## config.mk

```make
export PLATFORM = asap7
export DESIGN_NAME = enc8x3_seq
export DESIGN_NICKNAME = d
export VERILOG_FILES = /design/src/rtl/enc8x3_seq.sv
export SDC_FILE = /design/constraint.sdc
export NUM_CORES = 1
export LEC_CHECK = 0
export ABC_AREA = 0
export BUFFER_PORTS_ARGS = -buffer_cell BUFx2_ASAP7_75t_R
export CORE_MARGIN = 1.2
export CORE_UTILIZATION = 49
export CORNER = WC
export DETAILED_ROUTE_END_ITERATION = 8
export PLACE_DENSITY = 0.76
export SLEW_MARGIN = 5
export SYNTH_ARGS = -nofsm -noshare
export SYNTH_HDL_FRONTEND = slang
export SYNTH_SLANG_ARGS = --single-unit
export TNS_END_PERCENT = 1
```

## constraint.sdc

```tcl
# times in ps, capacitances in fF
create_clock -name clk -period 330 [get_ports clk]
set_input_delay 0 -clock clk [delete_from_list [all_inputs] [get_ports clk]]
set_output_delay 0 -clock clk [all_outputs]
set_load 0.5 [all_outputs]
```

## src/rtl/enc8x3_seq.sv

```systemverilog
// Sequential 8-to-3 encoder: captures a request word and emits one 3-bit index per handshake, in priority order.
// First code is valid 1 clock after capture, then one code per clock. While ready=0 the code holds, and capture is ignored while busy.
module enc8x3_seq #(
  parameter bit LSB_FIRST = 1'b1
) (
  input  logic       clk,
  input  logic       rst,
  input  logic       e,
  input  logic [0:7] I,
  input  logic       ready,
  output logic [2:0] code,
  output logic       valid,
  output logic       last,
  output logic       busy,
  output logic       zero
);

  typedef enum logic {
    IDLE = 1'b0,
    SCAN = 1'b1
  } state_t;

  state_t     state_q, state_d;
  logic [0:7] pend_q, pend_d;
  logic       zero_q, zero_d;
  logic [2:0] sel;
  logic [3:0] pend_cnt;

  // Index of the highest-priority pending bit; later matches in the loop win.
  function automatic logic [2:0] pick(input logic [0:7] p);
    logic [2:0] idx;
    idx = 3'd0;
    if (LSB_FIRST) begin
      for (int k = 7; k >= 0; k--) begin
        if (p[k]) idx = 3'(k);
      end
    end else begin
      for (int k = 0; k < 8; k++) begin
        if (p[k]) idx = 3'(k);
      end
    end
    return idx;
  endfunction

  function automatic logic [3:0] ones(input logic [0:7] p);
    logic [3:0] n;
    n = 4'd0;
    for (int k = 0; k < 8; k++) begin
      n = n + {3'd0, p[k]};
    end
    return n;
  endfunction

  always_comb begin
    sel      = pick(pend_q);
    pend_cnt = ones(pend_q);
  end

  always_ff @(posedge clk or posedge rst) begin
    if (rst) begin
      state_q <= IDLE;
      pend_q  <= '0;
      zero_q  <= 1'b0;
    end else begin
      state_q <= state_d;
      pend_q  <= pend_d;
      zero_q  <= zero_d;
    end
  end

  always_comb begin
    state_d = state_q;
    pend_d  = pend_q;
    zero_d  = 1'b0;
    case (state_q)
      IDLE: begin
        if (e) begin
          if (I != '0) begin
            pend_d  = I;
            state_d = SCAN;
          end else begin
            zero_d = 1'b1;
          end
        end
      end
      SCAN: begin
        // e and I are deliberately not looked at here: captures during a scan are dropped.
        if (ready) begin
          pend_d[sel] = 1'b0;
          if (pend_cnt == 4'd1) state_d = IDLE;
        end
      end
      default: state_d = IDLE;
    endcase
  end

  always_comb begin
    valid = 1'b0;
    busy  = 1'b0;
    code  = 3'd0;
    last  = 1'b0;
    if (state_q == SCAN) begin
      valid = 1'b1;
      busy  = 1'b1;
      code  = sel;
      last  = (pend_cnt == 4'd1);
    end
    zero = zero_q;
  end

endmodule
```

## asap7_excerpts/config.mk

```make
# From asap7/config.mk (excerpt)
# The design's config.mk overrides what is set with ?=.
export DONT_USE_CELLS          = *x1p*_ASAP7* *xp*_ASAP7*
export DONT_USE_CELLS          += SDF* ICG*
export IO_PLACER_H             ?= M4
export IO_PLACER_V             ?= M5
export PLACE_DENSITY ?= 0.60
export MIN_ROUTING_LAYER       ?= M2
export MIN_CLK_ROUTING_LAYER   ?= M4
export MAX_ROUTING_LAYER       ?= M7
```

## asap7_excerpts/tech.lef

```lef
# From asap7/lef/asap7_tech_1x_201209.lef (excerpt)
LAYER M2
  TYPE ROUTING ;
  DIRECTION HORIZONTAL ;
  WIDTH 0.018 ;
  PITCH 0.045 0.036 ;
END M2
LAYER M3
  TYPE ROUTING ;
  DIRECTION VERTICAL ;
  PITCH 0.036 ;
  WIDTH 0.018 ;
END M3
LAYER M4
  TYPE ROUTING ;
  DIRECTION HORIZONTAL ;
  PITCH 0.048 ;
  WIDTH 0.024 ;
END M4
LAYER M5
  TYPE ROUTING ;
  DIRECTION VERTICAL ;
  PITCH 0.048 ;
  WIDTH 0.024 ;
END M5
LAYER M6
  TYPE ROUTING ;
  DIRECTION HORIZONTAL ;
  PITCH 0.064 ;
  WIDTH 0.032 ;
END M6
LAYER M7
  TYPE ROUTING ;
  DIRECTION VERTICAL ;
  PITCH 0.064 ;
  WIDTH 0.032 ;
  TYPE ROUTING ;
  DIRECTION VERTICAL ;
END M7
# From asap7/lef/asap7sc7p5t_28_R_1x_220121a.lef (excerpt)
SITE asap7sc7p5t
  CLASS CORE ;
  SIZE 0.054 BY 0.270 ;
END asap7sc7p5t
```

## asap7_excerpts/setRC.tcl

```tcl
# From asap7/setRC.tcl (excerpt)
# Resistance in kohm and capacitance in fF, per um of wire. Final timing uses extracted values instead.
set_layer_rc -layer M2 -resistance 4.62311E-02 -capacitance 1.84542E-01
set_layer_rc -layer M3 -resistance 3.63251E-02 -capacitance 1.53955E-01
set_layer_rc -layer M4 -resistance 2.03083E-02 -capacitance 1.89434E-01
set_layer_rc -layer M5 -resistance 1.93005E-02 -capacitance 1.71593E-01
set_layer_rc -layer M6 -resistance 1.18619E-02 -capacitance 1.76146E-01
set_layer_rc -layer M7 -resistance 1.25311E-02 -capacitance 1.47030E-01
set_wire_rc -signal -resistance 3.23151E-02 -capacitance 1.73323E-01
set_wire_rc -clock -resistance 5.13971E-02 -capacitance 1.44549E-01
```

## asap7_excerpts/cells.lib

```liberty
/* An excerpt, not the whole library; the values are those that the flow read. Cells: for some kinds
   of gate, the type with the most total area after synthesis of run 1. Some cells of the worst
   setup path after layout of run 1 are included. Some of that path's arcs have their delay table,
   with only the index points near the path's slews and loads. Of an arc's conditions, only those
   that set its delay on the path are kept. Further tables are examples, with their first few index
   points only. All files have the units and conditions of the first. Everything else is left out.
   */
/* asap7/lib/NLDM/asap7sc7p5t_AO_RVT_SS_nldm_211120.lib.gz */
library (asap7sc7p5t_AO_RVT_SS_nldm_211120) {
  delay_model : table_lookup;
  capacitive_load_unit (1,ff);
  leakage_power_unit : "1pW";
  time_unit : "1ps";
  voltage_unit : "1V";
  input_threshold_pct_fall : 50;
  input_threshold_pct_rise : 50;
  nom_temperature : 100;
  nom_voltage : 0.63;
  output_threshold_pct_fall : 50;
  output_threshold_pct_rise : 50;
  slew_lower_threshold_pct_fall : 10;
  slew_lower_threshold_pct_rise : 10;
  slew_upper_threshold_pct_fall : 90;
  slew_upper_threshold_pct_rise : 90;
  operating_conditions (PVT_0P63V_100C) {
    process : 1;
    temperature : 100;
    voltage : 0.63;
  }
  lu_table_template (delay_template_7x7_x1) {
    variable_1 : input_net_transition;
    variable_2 : total_output_net_capacitance;
  }
  cell (AO21x1_ASAP7_75t_R) {
    area : 0.08748;
    leakage_power () {
      value : 1595.57;
    }
    pin (Y) {
      direction : output;
      function : "(A1 * A2) + (B)";
      timing () {
        related_pin : "B";
        timing_sense : positive_unate;
        timing_type : combinational;
        when : "(!A1 * A2)";
        cell_fall (delay_template_7x7_x1) {
          index_1 ("20, 40");
          index_2 ("0.72, 1.44, 2.88");
          values ( \
            "34.9007, 39.5338, 47.4676", \
            "39.6074, 44.2429, 52.202" \
          );
        }
      }
    }
    pin (A1) {
      direction : input;
      capacitance : 0.514506;
    }
    pin (A2) {
      direction : input;
      capacitance : 0.528252;
    }
    pin (B) {
      direction : input;
      capacitance : 0.529141;
    }
  }
}
/* asap7/lib/NLDM/asap7sc7p5t_INVBUF_RVT_SS_nldm_220122.lib.gz */
library (asap7sc7p5t_INVBUF_RVT_SS_nldm_211120) {
  lu_table_template (delay_template_7x7_x1) {
    variable_1 : input_net_transition;
    variable_2 : total_output_net_capacitance;
  }
  cell (BUFx2_ASAP7_75t_R) {
    area : 0.0729;
    leakage_power () {
      value : 1885.9;
    }
    pin (Y) {
      direction : output;
      function : "A";
    }
    pin (A) {
      direction : input;
      capacitance : 0.5065;
    }
  }
  cell (BUFx3_ASAP7_75t_R) {
    area : 0.08748;
    pin (Y) {
      direction : output;
      function : "A";
      timing () {
        related_pin : "A";
        timing_sense : positive_unate;
        timing_type : combinational;
        cell_rise (delay_template_7x7_x1) {
          index_1 ("40, 80");
          index_2 ("5.76, 11.52");
          values ( \
            "44.2903, 56.9299", \
            "54.324, 67.0602" \
          );
        }
      }
    }
    pin (A) {
      direction : input;
      capacitance : 0.587707;
    }
  }
  cell (INVx1_ASAP7_75t_R) {
    area : 0.04374;
    leakage_power () {
      value : 707.158;
    }
    pin (Y) {
      direction : output;
      function : "!A";
      timing () {
        related_pin : "A";
        timing_sense : negative_unate;
        timing_type : combinational;
        cell_rise (delay_template_7x7_x1) {
          index_1 ("10, 20, 40, 80");
          index_2 ("0.72, 1.44");
          values ( \
            "11.7055, 16.4251", \
            "15.21, 20.0288", \
            "20.1677, 26.8262", \
            "26.7299, 36.0015" \
          );
        }
      }
    }
    pin (A) {
      direction : input;
      capacitance : 0.578766;
    }
  }
}
/* asap7/lib/NLDM/asap7sc7p5t_SEQ_RVT_SS_nldm_220123.lib */
library (asap7sc7p5t_SEQ_RVT_SS_nldm_220123) {
  lu_table_template (delay_template_7x7) {
    variable_1 : input_net_transition;
    variable_2 : total_output_net_capacitance;
  }
  power_lut_template (passive_power_template_7x1) {
    variable_1 : input_transition_time;
  }
  cell (DFFASRHQNx1_ASAP7_75t_R) {
    area : 0.37908;
    leakage_power () {
      value : 4004.39;
    }
    pin (QN) {
      direction : output;
      function : "IQN";
      timing () {
        related_pin : "CLK";
        timing_sense : non_unate;
        timing_type : rising_edge;
        cell_rise (delay_template_7x7) {
          index_1 ("20, 40");
          index_2 ("1.44, 2.88");
          values ( \
            "89.1247, 102.605", \
            "96.0466, 109.524" \
          );
        }
      }
    }
    pin (CLK) {
      direction : input;
      capacitance : 0.433982;
      internal_power () {
        when : "(!D * !RESETN * !SETN * !QN)";
        rise_power (passive_power_template_7x1) {
          index_1 ("5, 10, 20");
          values ( \
            "0.212268, 0.210696, 0.208206" \
          );
        }
      }
    }
    pin (D) {
      direction : input;
      capacitance : 0.527811;
    }
    pin (RESETN) {
      direction : input;
      capacitance : 0.704025;
    }
    pin (SETN) {
      direction : input;
      capacitance : 1.02641;
    }
    ff (IQN,IQNN) {
      clear : "!SETN";
      clocked_on : "CLK";
      next_state : "!D";
      preset : "!RESETN";
    }
  }
}
/* asap7/lib/NLDM/asap7sc7p5t_SIMPLE_RVT_SS_nldm_211120.lib.gz */
library (asap7sc7p5t_SIMPLE_RVT_SS_nldm_211120) {
  lu_table_template (delay_template_7x7_x1) {
    variable_1 : input_net_transition;
    variable_2 : total_output_net_capacitance;
  }
  power_lut_template (power_template_7x7_x1) {
    variable_1 : input_transition_time;
    variable_2 : total_output_net_capacitance;
  }
  cell (AND3x1_ASAP7_75t_R) {
    area : 0.08748;
    leakage_power () {
      value : 1507.8;
    }
    pin (Y) {
      direction : output;
      function : "(A * B * C)";
      timing () {
        related_pin : "C";
        timing_sense : positive_unate;
        timing_type : combinational;
        cell_fall (delay_template_7x7_x1) {
          index_1 ("10, 20, 40");
          index_2 ("0.72, 1.44");
          values ( \
            "23.9155, 27.985", \
            "27.5578, 31.6213", \
            "34.0864, 38.1808" \
          );
        }
      }
      internal_power () {
        related_pin : "C";
        rise_power (power_template_7x7_x1) {
          index_1 ("5, 10");
          index_2 ("0.72, 1.44");
          values ( \
            "0.080771, 0.0837725", \
            "0.0788434, 0.0817782" \
          );
        }
      }
    }
    pin (A) {
      direction : input;
      capacitance : 0.548668;
    }
    pin (B) {
      direction : input;
      capacitance : 0.511133;
    }
    pin (C) {
      direction : input;
      capacitance : 0.510343;
    }
  }
  cell (NAND2x1_ASAP7_75t_R) {
    area : 0.08748;
    pin (Y) {
      direction : output;
      function : "(!A) + (!B)";
      timing () {
        related_pin : "B";
        timing_sense : negative_unate;
        timing_type : combinational;
        cell_fall (delay_template_7x7_x1) {
          index_1 ("20, 40, 80, 160");
          index_2 ("0.72, 1.44");
          values ( \
            "13.6523, 17.3212", \
            "17.6222, 22.6604", \
            "22.5577, 29.4689", \
            "28.3729, 38.0318" \
          );
        }
      }
    }
    pin (A) {
      direction : input;
      capacitance : 0.924899;
    }
    pin (B) {
      direction : input;
      capacitance : 0.924444;
    }
  }
  cell (OR4x1_ASAP7_75t_R) {
    area : 0.10206;
    pin (Y) {
      direction : output;
      function : "(A) + (B) + (C) + (D)";
      timing () {
        related_pin : "D";
        timing_sense : positive_unate;
        timing_type : combinational;
        cell_fall (delay_template_7x7_x1) {
          index_1 ("5, 10, 20, 40");
          index_2 ("0.72, 1.44");
          values ( \
            "56.8821, 63.1783", \
            "57.9101, 64.2198", \
            "59.705, 66.0229", \
            "62.8918, 69.2171" \
          );
        }
      }
    }
    pin (A) {
      direction : input;
      capacitance : 0.553988;
    }
    pin (B) {
      direction : input;
      capacitance : 0.50988;
    }
    pin (C) {
      direction : input;
      capacitance : 0.505853;
    }
    pin (D) {
      direction : input;
      capacitance : 0.524946;
    }
  }
}
```

**Use of the excerpt's cells after synthesis of run 1**

Cells by type:

| cell | number | area of all instances (µm²) |
|---|---|---|
| DFFASRHQNx1 | 10 | 3.791 |
| AND3x1 | 8 | 0.700 |
| AO21x1 | 8 | 0.700 |
| INVx1 | 14 | 0.612 |
| BUFx2 | 6 | 0.437 |
| OR4x1 | 4 | 0.408 |
| BUFx3 | 4 | 0.350 |
| NAND2x1 | 4 | 0.350 |
| types not in the excerpt (20) | 40 | 4.695 |
| total | 98 | 12.043 |

**Worst setup path after layout of run 1, arc by arc**

Loads are pin plus wire capacitance. Wire resistance can move a delay away from a plain table lookup.

- Path kind: register to output
- Launch clock arrival: 59.9 ps

Arc by arc:

| cell | timing arc | edges | input wire delay (ps) | input transition (ps) | fanout | load capacitance (fF) | arc delay (ps) |
|---|---|---|---|---|---|---|---|
| DFFASRHQNx1 | CLK to QN | rise to rise | 0.0 | 33.3 | 2 | 1.67 | 95.8 |
| BUFx3 | A to Y | rise to rise | 0.1 | 45.0 | 7 | 7.03 | 47.7 |
| NAND2x1 | B to Y | rise to fall | 1.5 | 41.6 | 2 | 1.31 | 21.9 |
| AO21x1 | B to Y | fall to fall | 0.1 | 24.0 | 1 | 0.55 | 34.8 |
| AND3x1 | C to Y | fall to fall | 0.0 | 13.4 | 1 | 0.87 | 26.0 |
| OR4x1 | D to Y | fall to fall | 0.1 | 14.0 | 1 | 0.76 | 59.0 |
| INVx1 | A to Y | fall to rise | 0.1 | 22.4 | 1 | 0.55 | 14.6 |
| BUFx2 | A to Y | rise to rise | 0.0 | 15.2 | 1 | 0.63 | 25.2 |

- Arrival time: 386.8 ps
- Required time: 330.0 ps
- Path slack: -56.8 ps

==> results.cfg, run 1 <==
[status]
status = complete, but fails checks
violations = setup timing

[route]
wl_per_cell_um = 1.922
first_pass_iters = 3
drtIter0Drc = 34
drc_errors = 0
routed_wl_um = 369
viasPerCell = 6.495
num_vias = 1247
drt.antenna.violating_nets = 0

[cells_and_area]
layout-drive-gt1-share_pct = 47.47
nFillCells = 104
postLayoutCellArea_um2 = 17.42
areaGrowthSynthToFinish_pct = 44.67
layout.nets = 171
antenna_cells = 0

[place]
port_buffers = 18
place_area_um2 = 15.32
place.gp.congestion = 0.4959
place_hpwl_um = 222.3
pre_cts_ws_ps = -10.34

[power]
power.leakage_nw = 177.9
powerDensity_nw_per_um2 = 18550
ir_drop_uv = 7076
finalPower_mw = 0.3232

[die]
die_x_um = 7.357
start_util_pct = 53.39
pin_count = 19
die-area_um2 = 54.13
num_rows = 17
fp.dieH_um = 7.357
core_area_um2 = 22.56

[synth]
yosysWarningCount = 1
ys_types = 28
ys_async_sr_fraction_pct = 100.0
synth_cells = 98
seq_area_frac_synth_pct = 31.48
yosysTopAreaCell = DFFASRHQNx1
synth_area_per_cell_um2 = 0.1229
synth_ff_type = DFFASRHQNx1
ys_top_cells_by_area = DFFASRHQNx1 31%, AND3x1 5.8%, AO21x1 5.8%
syn_area_um2 = 12.04
synth_top_cell_area_share_pct = 31.48
synth-seq-cells = 10

[sta]
skew_ps = 4.567
layout_setup_ws_ps = -56.80
min_period_ps = 386.8
report.final.slew_viol_count = 0
timing.slew.headroom_pct = 56.60
clock.fmax_mhz = 2585
fin_crit_sh_pct = 117.2
hold_viol = 0
rsz0062_at_grt = yes
setup_viol = 11
worst_pin_slew_ps = 138.9

[worst_setup_path]
crit_path_end = code[1]
r2r-end = pend_q[7]
path_max_fanout = 7
crit_chain = BUFx3 > NAND2x1 > AO21x1 > AND3x1 > OR4x1 > INVx1 > BUFx2
startpoint_type = register
slowest_stage = DFFASRHQNx1
r2r.worst_path.cells = 7
crit_path_start = pend_q[4]
required_ps = 330
rrSetupSlack_ps = -43
r2r_start = pend_q[5]
endpoint_kind = output port
slowest_delay_ps = 96
critPathKind = register to output port
worstPathArrival_ps = 387

[cts]
clock_sinks = 10
cts_buffers = 3
cts_tree = done
clkLatencyLatePin_ps = 60
cts_root_buffer = BUFx2
clk_pin_slew_ps = 33
clock_path_buffers = 2
cts-htree-levels = 1

[min_path]
holdPathStages = 3
hp-class = primary input to register

[global_routing]
grt_pass1_vias = 1174
grt_overflow_total = 0
grt_usage_pct = 8.406
grt_max_degree = 11
grt_pass1_wl_um = 551

[flow_run]
maxCapViolCount = 0
-- worst max-delay path, delay by kind of cell, from the launching register on --
| kind | cells | cell delay [ps] |
|---|---|---|
| DFF | 1 | 96 |
| and+or+nand+nor | 3 | 107 |
| buffers and inverters | 3 | 88 |
| AOI/OAI and AO/OA | 1 | 35 |
-- final cells by class --
| type | instances | area, um2 | area share (%) |
|---|---|---|---|
| sequential | 10 | 3.791 | 21.76 |
| timing repair buffer | 59 | 4.564 | 26.19 |
| tap | 34 | 0.9914 | 5.690 |
| multi-input combinational | 61 | 6.619 | 37.99 |
| tie | 10 | 0.4374 | 2.510 |
| inverter | 14 | 0.6269 | 3.598 |
| clock buffer | 4 | 0.3937 | 2.259 |
-- cell usage after synthesis, drive strengths merged (2+ instances only) --
library cell  instances
INV                  14
BUF                  12
DFFASRHQN            10
AND3                  8
AO21                  8
AOI21                 6
AO32                  5
AND4                  4
NAND2                 4
NOR2                  4
OR4                   4
AND2                  3
OAI21                 2
OR3                   2
XNOR2                 2
-- logic make-up (layout without fill, tap and decap cells) --
family          count (synthesis)  after routing  share of synthesized area, %
compound gates                 28             28                         27.60
xor+xnor                        2              2                         2.785
buf+inv                        26             77                         14.04
flops                          10             10                         31.48
other cells                     1             10                        0.3632
simple gates                   31             31                         23.73
-- layout by cell type, fill, tap and decap left out, types with 2 or more instances in the layout --
cell type,netlist,routed
AND2x2,3,2
OAI21x1,2,2
AND4x1,4,4
NOR2x1,4,4
DFFASRHQNx1,10,10
BUFx2,6,50
NAND2x1,4,4
AOI21x1,6,6
AO32x1,5,5
AO21x1,8,7
OR4x1,4,4
TIEHIx1,1,10
OR3x1,2,2
AND3x1,8,7
BUFx3,4,10
INVx1,14,13
-- flip-flops by register name, indices dropped and copies added, names as in the netlist --
register  count
pend_q        8
state_q       1
zero          1
-- where the power goes --
part / switching [mW] / leakage (nW) / total (mW) / internal [mW]
clock: 0.0103 / 6.13 / 0.0255 / 0.0152
sequential: 0.0119 / 22.5 / 0.0558 / 0.0440
combinational: 0.112 / 149 / 0.242 / 0.129
-- worst min-delay path by stage --
| stage | start | endpoint | slack (ps) |
|---|---|---|---|
| 2_1_floorplan | rst | pend_q[0] | 5 |
| 3_3_place_gp | I[4] | pend_q[4] | 39 |
| 3_5_place_dp | rst | zero | 40 |
| 4_1_cts | I[7] | pend_q[7] | 1 |
| 5_1_grt | I[1] | pend_q[1] | 0.2 |
| 6_report | I[1] | pend_q[1] | 2 |
-- what timing repair did --
item,in CTS,in global routing
pin swaps,5,3
hold buffers,14,0
gates resized for setup,9,5
endpoints found under the setup margin,10,12
setup buffers,5,0
endpoints found under the hold margin,18,0
-- layer usage --
layer / part of all wire (%) / track usage (%) / wire length [um]
M6: 0 / 0 / 0
M3: 55 / 19.58 / 202
M5: 6.0 / 3.220 / 22
M2: 27 / 14.87 / 100
M7: 0 / 0 / 0
M4: 12 / 2.816 / 43
-- through the flow --
| step | std cells | util, % | setup TNS [ps] | hold slack, ps |
|---|---|---|---|---|
| 3_5_place_dp | 169 | 67.94 | -41.24 | 39.70 |
| 3_3_place_gp | 169 | 67.94 | -35.28 | 39.08 |
| 5_1_grt | 192 | 77.25 | -391.9 | 0.2220 |
| 4_1_cts | 192 | 76.47 | -267.7 | 1.018 |
| 2_1_floorplan | 107 | - | -143.4 | 4.636 |
| 6_report | 192 | 77.25 | -319.7 | 1.881 |
Power figures use the tool's default switching activity.
==> run 2, diff against run 1 <==
- REMOVE_ABC_BUFFERS: not set -> 1
==> run 2 against run 1 <==
Against the previous run: critical endpoint unchanged; clock power shrank 36%; count of clock-buffer cells in the layout fell by 1; non-clock buffer count shrank 2; the run still ends with setup timing unresolved; final area down 1.8%; combinational power shrank 5%; maximum frequency grew 1.2%; die area stayed put; power down 7.4%; first-iteration DRC count shrank 50%; sequential power decreased by 3%; register-to-register slack better by 19 ps; via count is 10% lower.
==> results.cfg, run 2 (synthesis results as in run 1) <==
[status]
status = complete, but fails checks
violations = setup timing

[flow_run]
maxCapViolCount = 0

[sta]
worst_pin_slew_ps = 127.4
finalSetupTns_ps = -239.8
timing.slew.headroom_pct = 60.20
clock.fmax_mhz = 2616
fin_crit_sh_pct = 115.9
rsz0062_at_grt = yes
report.final.slew_viol_count = 0
setup_viol = 10
min_period_ps = 382.3
skew_ps = 3.323
hold_viol = 0
layout_setup_ws_ps = -52.31

[power]
seq_power_share_pct = 18.2
power.leakage_nw = 171.2
p_switching_mw = 0.1226
comb_power_share_pct = 76.4
p_int_mw = 0.1765
swShare_pct = 40.97
powerDensity_nw_per_um2 = 17480
p_clk_share_pct = 5.4
ir_drop_uv = 7126

[cells_and_area]
layout-drive-gt1-share_pct = 45.81
layout.nets = 169
antenna_cells = 0
final_cell_mix = 47 x BUFx2, 14 x INVx1, 11 x BUFx3
final_common_cell = BUFx2
largest_reg_flops = 8
largest-register = pend_q
nFillCells = 134
areaGrowthSynthToFinish_pct = 42.13

[cts]
cts_tree = done
cts_buffers = 3
clkLatencyLatePin_ps = 58
cts-htree-levels = 1
clock_path_buffers = 2
clk_pin_slew_ps = 27
cts_root_buffer = BUFx2
clock_sinks = 10

[die]
die-area_um2 = 54.13
pin_count = 19
fp.dieH_um = 7.357
core_area_um2 = 22.56
num_rows = 17
die_x_um = 7.357
start_util_pct = 53.39

[global_routing]
grt_max_degree = 11
grt_pass1_vias = 1074
grt_overflow_total = 0
grt_usage_pct = 6.906
grt_pass1_wl_um = 465

[route]
first_pass_iters = 3
routed_wl_um = 272
drt.antenna.violating_nets = 0
drtIter0Drc = 17
num_vias = 1120
viasPerCell = 5.926
wl_per_cell_um = 1.439
drc_errors = 0

[worst_setup_path]
required_ps = 330
endpoint_kind = output port
path_max_fanout = 4
critPathKind = register to output port
startpoint_type = register
crit_path_start = pend_q[6]
worstPathArrival_ps = 382
r2r_start = pend_q[2]
rrSetupSlack_ps = -25

[place]
place.gp.congestion = 0.5028
pre_cts_ws_ps = -13.86
port_buffers = 18
place_hpwl_um = 213.1

[min_path]
min_from = I[7]
hp-class = primary input to register
[run 2: changes by cell type in the layout (fill, tap and decap cells not counted), sizes merged]
cell	change
BUF	-3
[run 2: worst paths after layout]
path,end,cells after the start
min in group asynchronous,pend_q[3],4
max reg2reg,pend_q[7],6
min reg2reg,pend_q[3],2
max,code[1],7
min,pend_q[7],3
max in group asynchronous,state_q,4
[run 2: timing repair]
action | CTS | global route
pin swaps | 6 | 3
setup buffers | 5 | 0
hold endpoints to repair | 18 | 0
hold buffers | 14 | 0
setup endpoints to repair | 8 | 13
gates resized for setup | 11 | 3
[run 2: metal layers]
layer / part of all wire [%] / routed length [um] / GRT usage (%) / vias up
M1: - / - / - / 444
M2: 34 / 92 / 13.69 / 600
M3: 49 / 134 / 14.61 / 65
M4: 13 / 34 / 2.574 / 11
M5: 3.7 / 10 / 2.642 / 0
M6: 0 / 0 / 0 / 0
M7: 0 / 0 / 0 / -
[run 2: critical path: stages (launching register included)]
cell	delay (ps)
DFFASRHQNx1	102
BUFx3	44
BUFx6f	27
AO21x1	29
AND3x1	25
OR4x1	58
INVx1	14
BUFx2	25
[run 2: power groups by stage]
stage	clock network [mW]	logic, mW	registers, mW
final	0.0162	0.229	0.0544
after global routing	0.0174	0.241	0.0553
after CTS	0.0162	0.224	0.0542
after detailed placement	0	0.203	0.0556
after global placement	0	0.201	0.0554
after floorplan	0	0.124	0.0730
[run 2: through the flow]
stage	hold WS (ps)	power (mW)	instances	instance area (um2)	util [%]
detailed placement	38.18	0.2584	167	15.18	67.29
finish	3.986	0.2993	189	17.12	75.89
floorplan	4.636	0.1975	95	11.36	-
global placement	37.76	0.2561	167	15.18	67.29
CTS	3.003	0.2942	189	16.99	75.31
global route	1.667	0.3140	189	17.12	75.89
[run 2: cell type report]
class                      count  area (um2)  area share [%]
clock buffer                   3      0.2187           1.278
inverter                      14      0.6124           3.578
multi-input combinational     61       6.605           38.59
sequential                    10       3.791           22.15
tap                           34      0.9914           5.792
tie                           10      0.4374           2.555
timing repair buffer          57       4.461           26.06
==> run 3, diff against run 2 <==
- CORE_MARGIN: 1.2 -> 3
==> run 3 against run 2 <==
Against the previous run: the run still ends with setup timing unresolved; utilization down 1.7 points; sequential power is 2% higher; power is 0.91% lower; critical endpoint is now code[0]; combinational power shrank 6%; count of clock-buffer cells in the layout grew 1; highest routed layer unchanged.
==> results.cfg, run 3 (synthesis results as in run 1) <==
[status]
status = complete, but fails checks
violations = setup timing

[cells_and_area]
largest_reg_flops = 8
antenna_cells = 0
final_cell_mix = 45 x BUFx2, 14 x INVx1, 10 x DFFASRHQNx1, 10 x TIEHIx1
postLayoutCellArea_um2 = 16.74
layout-drive-gt1-share_pct = 44.00
final_common_cell = BUFx2
areaGrowthSynthToFinish_pct = 38.98
largest-register = pend_q
layout.nets = 163

[route]
drc_errors = 0
num_vias = 1158
wl_per_cell_um = 1.788
drtIter0Drc = 8
viasPerCell = 6.293
top_layer_used = M5
wl_m4_um = 51
drt.antenna.violating_nets = 0
wl_m2_um = 96
m3WireLength_um = 167
first_pass_iters = 4
routed_wl_um = 329

[die]
die-area_um2 = 120.1
fp.dieH_um = 10.96
core_area_um2 = 22.56
pin_count = 19
die_x_um = 10.96
num_rows = 17
start_util_pct = 53.39

[power]
comb_power_share_pct = 72.7
p_clk_share_pct = 8.6
seq_power_share_pct = 18.8
p_int_mw = 0.1715
ir_drop_uv = 7094
powerDensity_nw_per_um2 = 17720
p_switching_mw = 0.1249
swShare_pct = 42.12
power.leakage_nw = 163.8
finalPower_mw = 0.2965

[sta]
setup_viol = 10
rsz0062_at_grt = yes
hold_viol = 0
fin_crit_sh_pct = 118.7
skew_ps = 4.155
report.final.slew_viol_count = 0
whs_ps = 2.290
min_period_ps = 391.6
timing.slew.headroom_pct = 57.92
clock.fmax_mhz = 2554
worst_pin_slew_ps = 134.7
layout_setup_ws_ps = -61.56

[cts]
clkLatencyLatePin_ps = 60
cts_root_buffer = BUFx2
cts_buffers = 3
clock_path_buffers = 2
clock_sinks = 10
clk_pin_slew_ps = 32
cts_tree = done
cts-htree-levels = 1

[place]
port_buffers = 18
place_area_um2 = 14.81
place.gp.congestion = 0.5128
place_hpwl_um = 243.5

[flow_run]
maxCapViolCount = 0

[worst_setup_path]
crit_family = buffers and inverters
rrSetupSlack_ps = -21
slowest_delay_ps = 107
r2r-end = pend_q[7]
critPathKind = register to output port
slowest_stage = DFFASRHQNx1
r2r.worst_path.cells = 6
crit_chain = BUFx3 > INVx1 > AO21x1 > AO22x2 > BUFx2 > AND2x2 > BUFx2
endpoint_kind = output port
r2r_start = pend_q[5]
required_ps = 330
crit_path_frequent_cell = BUFx2
startpoint_type = register
worstPathArrival_ps = 392
cp_num_buf_inv = 4
path_max_fanout = 3

[global_routing]
grt_overflow_total = 0
grt_max_degree = 12
grt_pass1_wl_um = 531
grt_usage_pct = 3.374
grt_pass1_vias = 1110

[min_path]
holdPathEnd = pend_q[0]
holdPathStages = 3
hp-class = primary input to register
min_from = I[0]
## run 3: timing repair
action	CTS	global route
hold buffers	15	0
resized for setup	6	2
pin swaps	4	6
hold endpoints to repair	18	0
endpoints found under the setup margin	11	12
cloned	0	0
setup buffers	3	0
## run 3: power by group through the flow
stage | Combinational [mW] | Clock [mW] | Sequential [mW]
detailed placement | 0.197 | 0 | 0.0574
floorplan | 0.124 | 0 | 0.0730
global route | 0.225 | 0.0265 | 0.0564
CTS | 0.212 | 0.0255 | 0.0551
finish | 0.215 | 0.0254 | 0.0557
global placement | 0.194 | 0 | 0.0572
## run 3: how the worst max path moves through the flow
| stage | start | endpoint | slack (ps) | depth (start not counted) |
|---|---|---|---|---|
| 2_1_floorplan | state_q | pend_q[3] | -53 | 5 |
| 3_3_place_gp | pend_q[7] | pend_q[6] | -10 | 5 |
| 3_5_place_dp | pend_q[6] | pend_q[7] | -14 | 6 |
| 4_1_cts | pend_q[6] | last | -58 | 6 |
| 5_1_grt | pend_q[5] | code[0] | -69 | 7 |
| 6_report | pend_q[5] | code[0] | -62 | 7 |
## run 3: final cells by class
cell class / count / area (um2)
multi-input combinational: 61 / 6.605
fill: 112 / 5.817
timing repair buffer: 51 / 3.907
sequential: 10 / 3.791
tap: 34 / 0.9914
inverter: 14 / 0.6124
tie: 10 / 0.4374
clock buffer: 4 / 0.3937
## run 3: through the flow
step	utilization, %	setup TNS [ps]	instances	worst slack (ps)
floorplan	-	-390.5	95	-53.37
global placement	65.68	-33.29	162	-9.621
detailed placement	65.68	-41.23	162	-13.67
CTS	74.08	-251.1	184	-58.10
global route	74.21	-371.5	184	-68.71
finish	74.21	-286.5	184	-61.56
## run 3: layer usage
layer	track usage (%)	up-vias
M3	7.212	106
M7	0	-
M6	0	0
M1	-	434
M4	2.202	20
M2	5.901	598
M5	1.027	0
## run 3: worst reg2reg max path, stage delays in order (launching register included)
cell and delay (ps):
DFFASRHQNx1 113, BUFx3 41, INVx1 19, AO21x1 34
AOI221x1 42, OR3x1 53, AO32x1 46
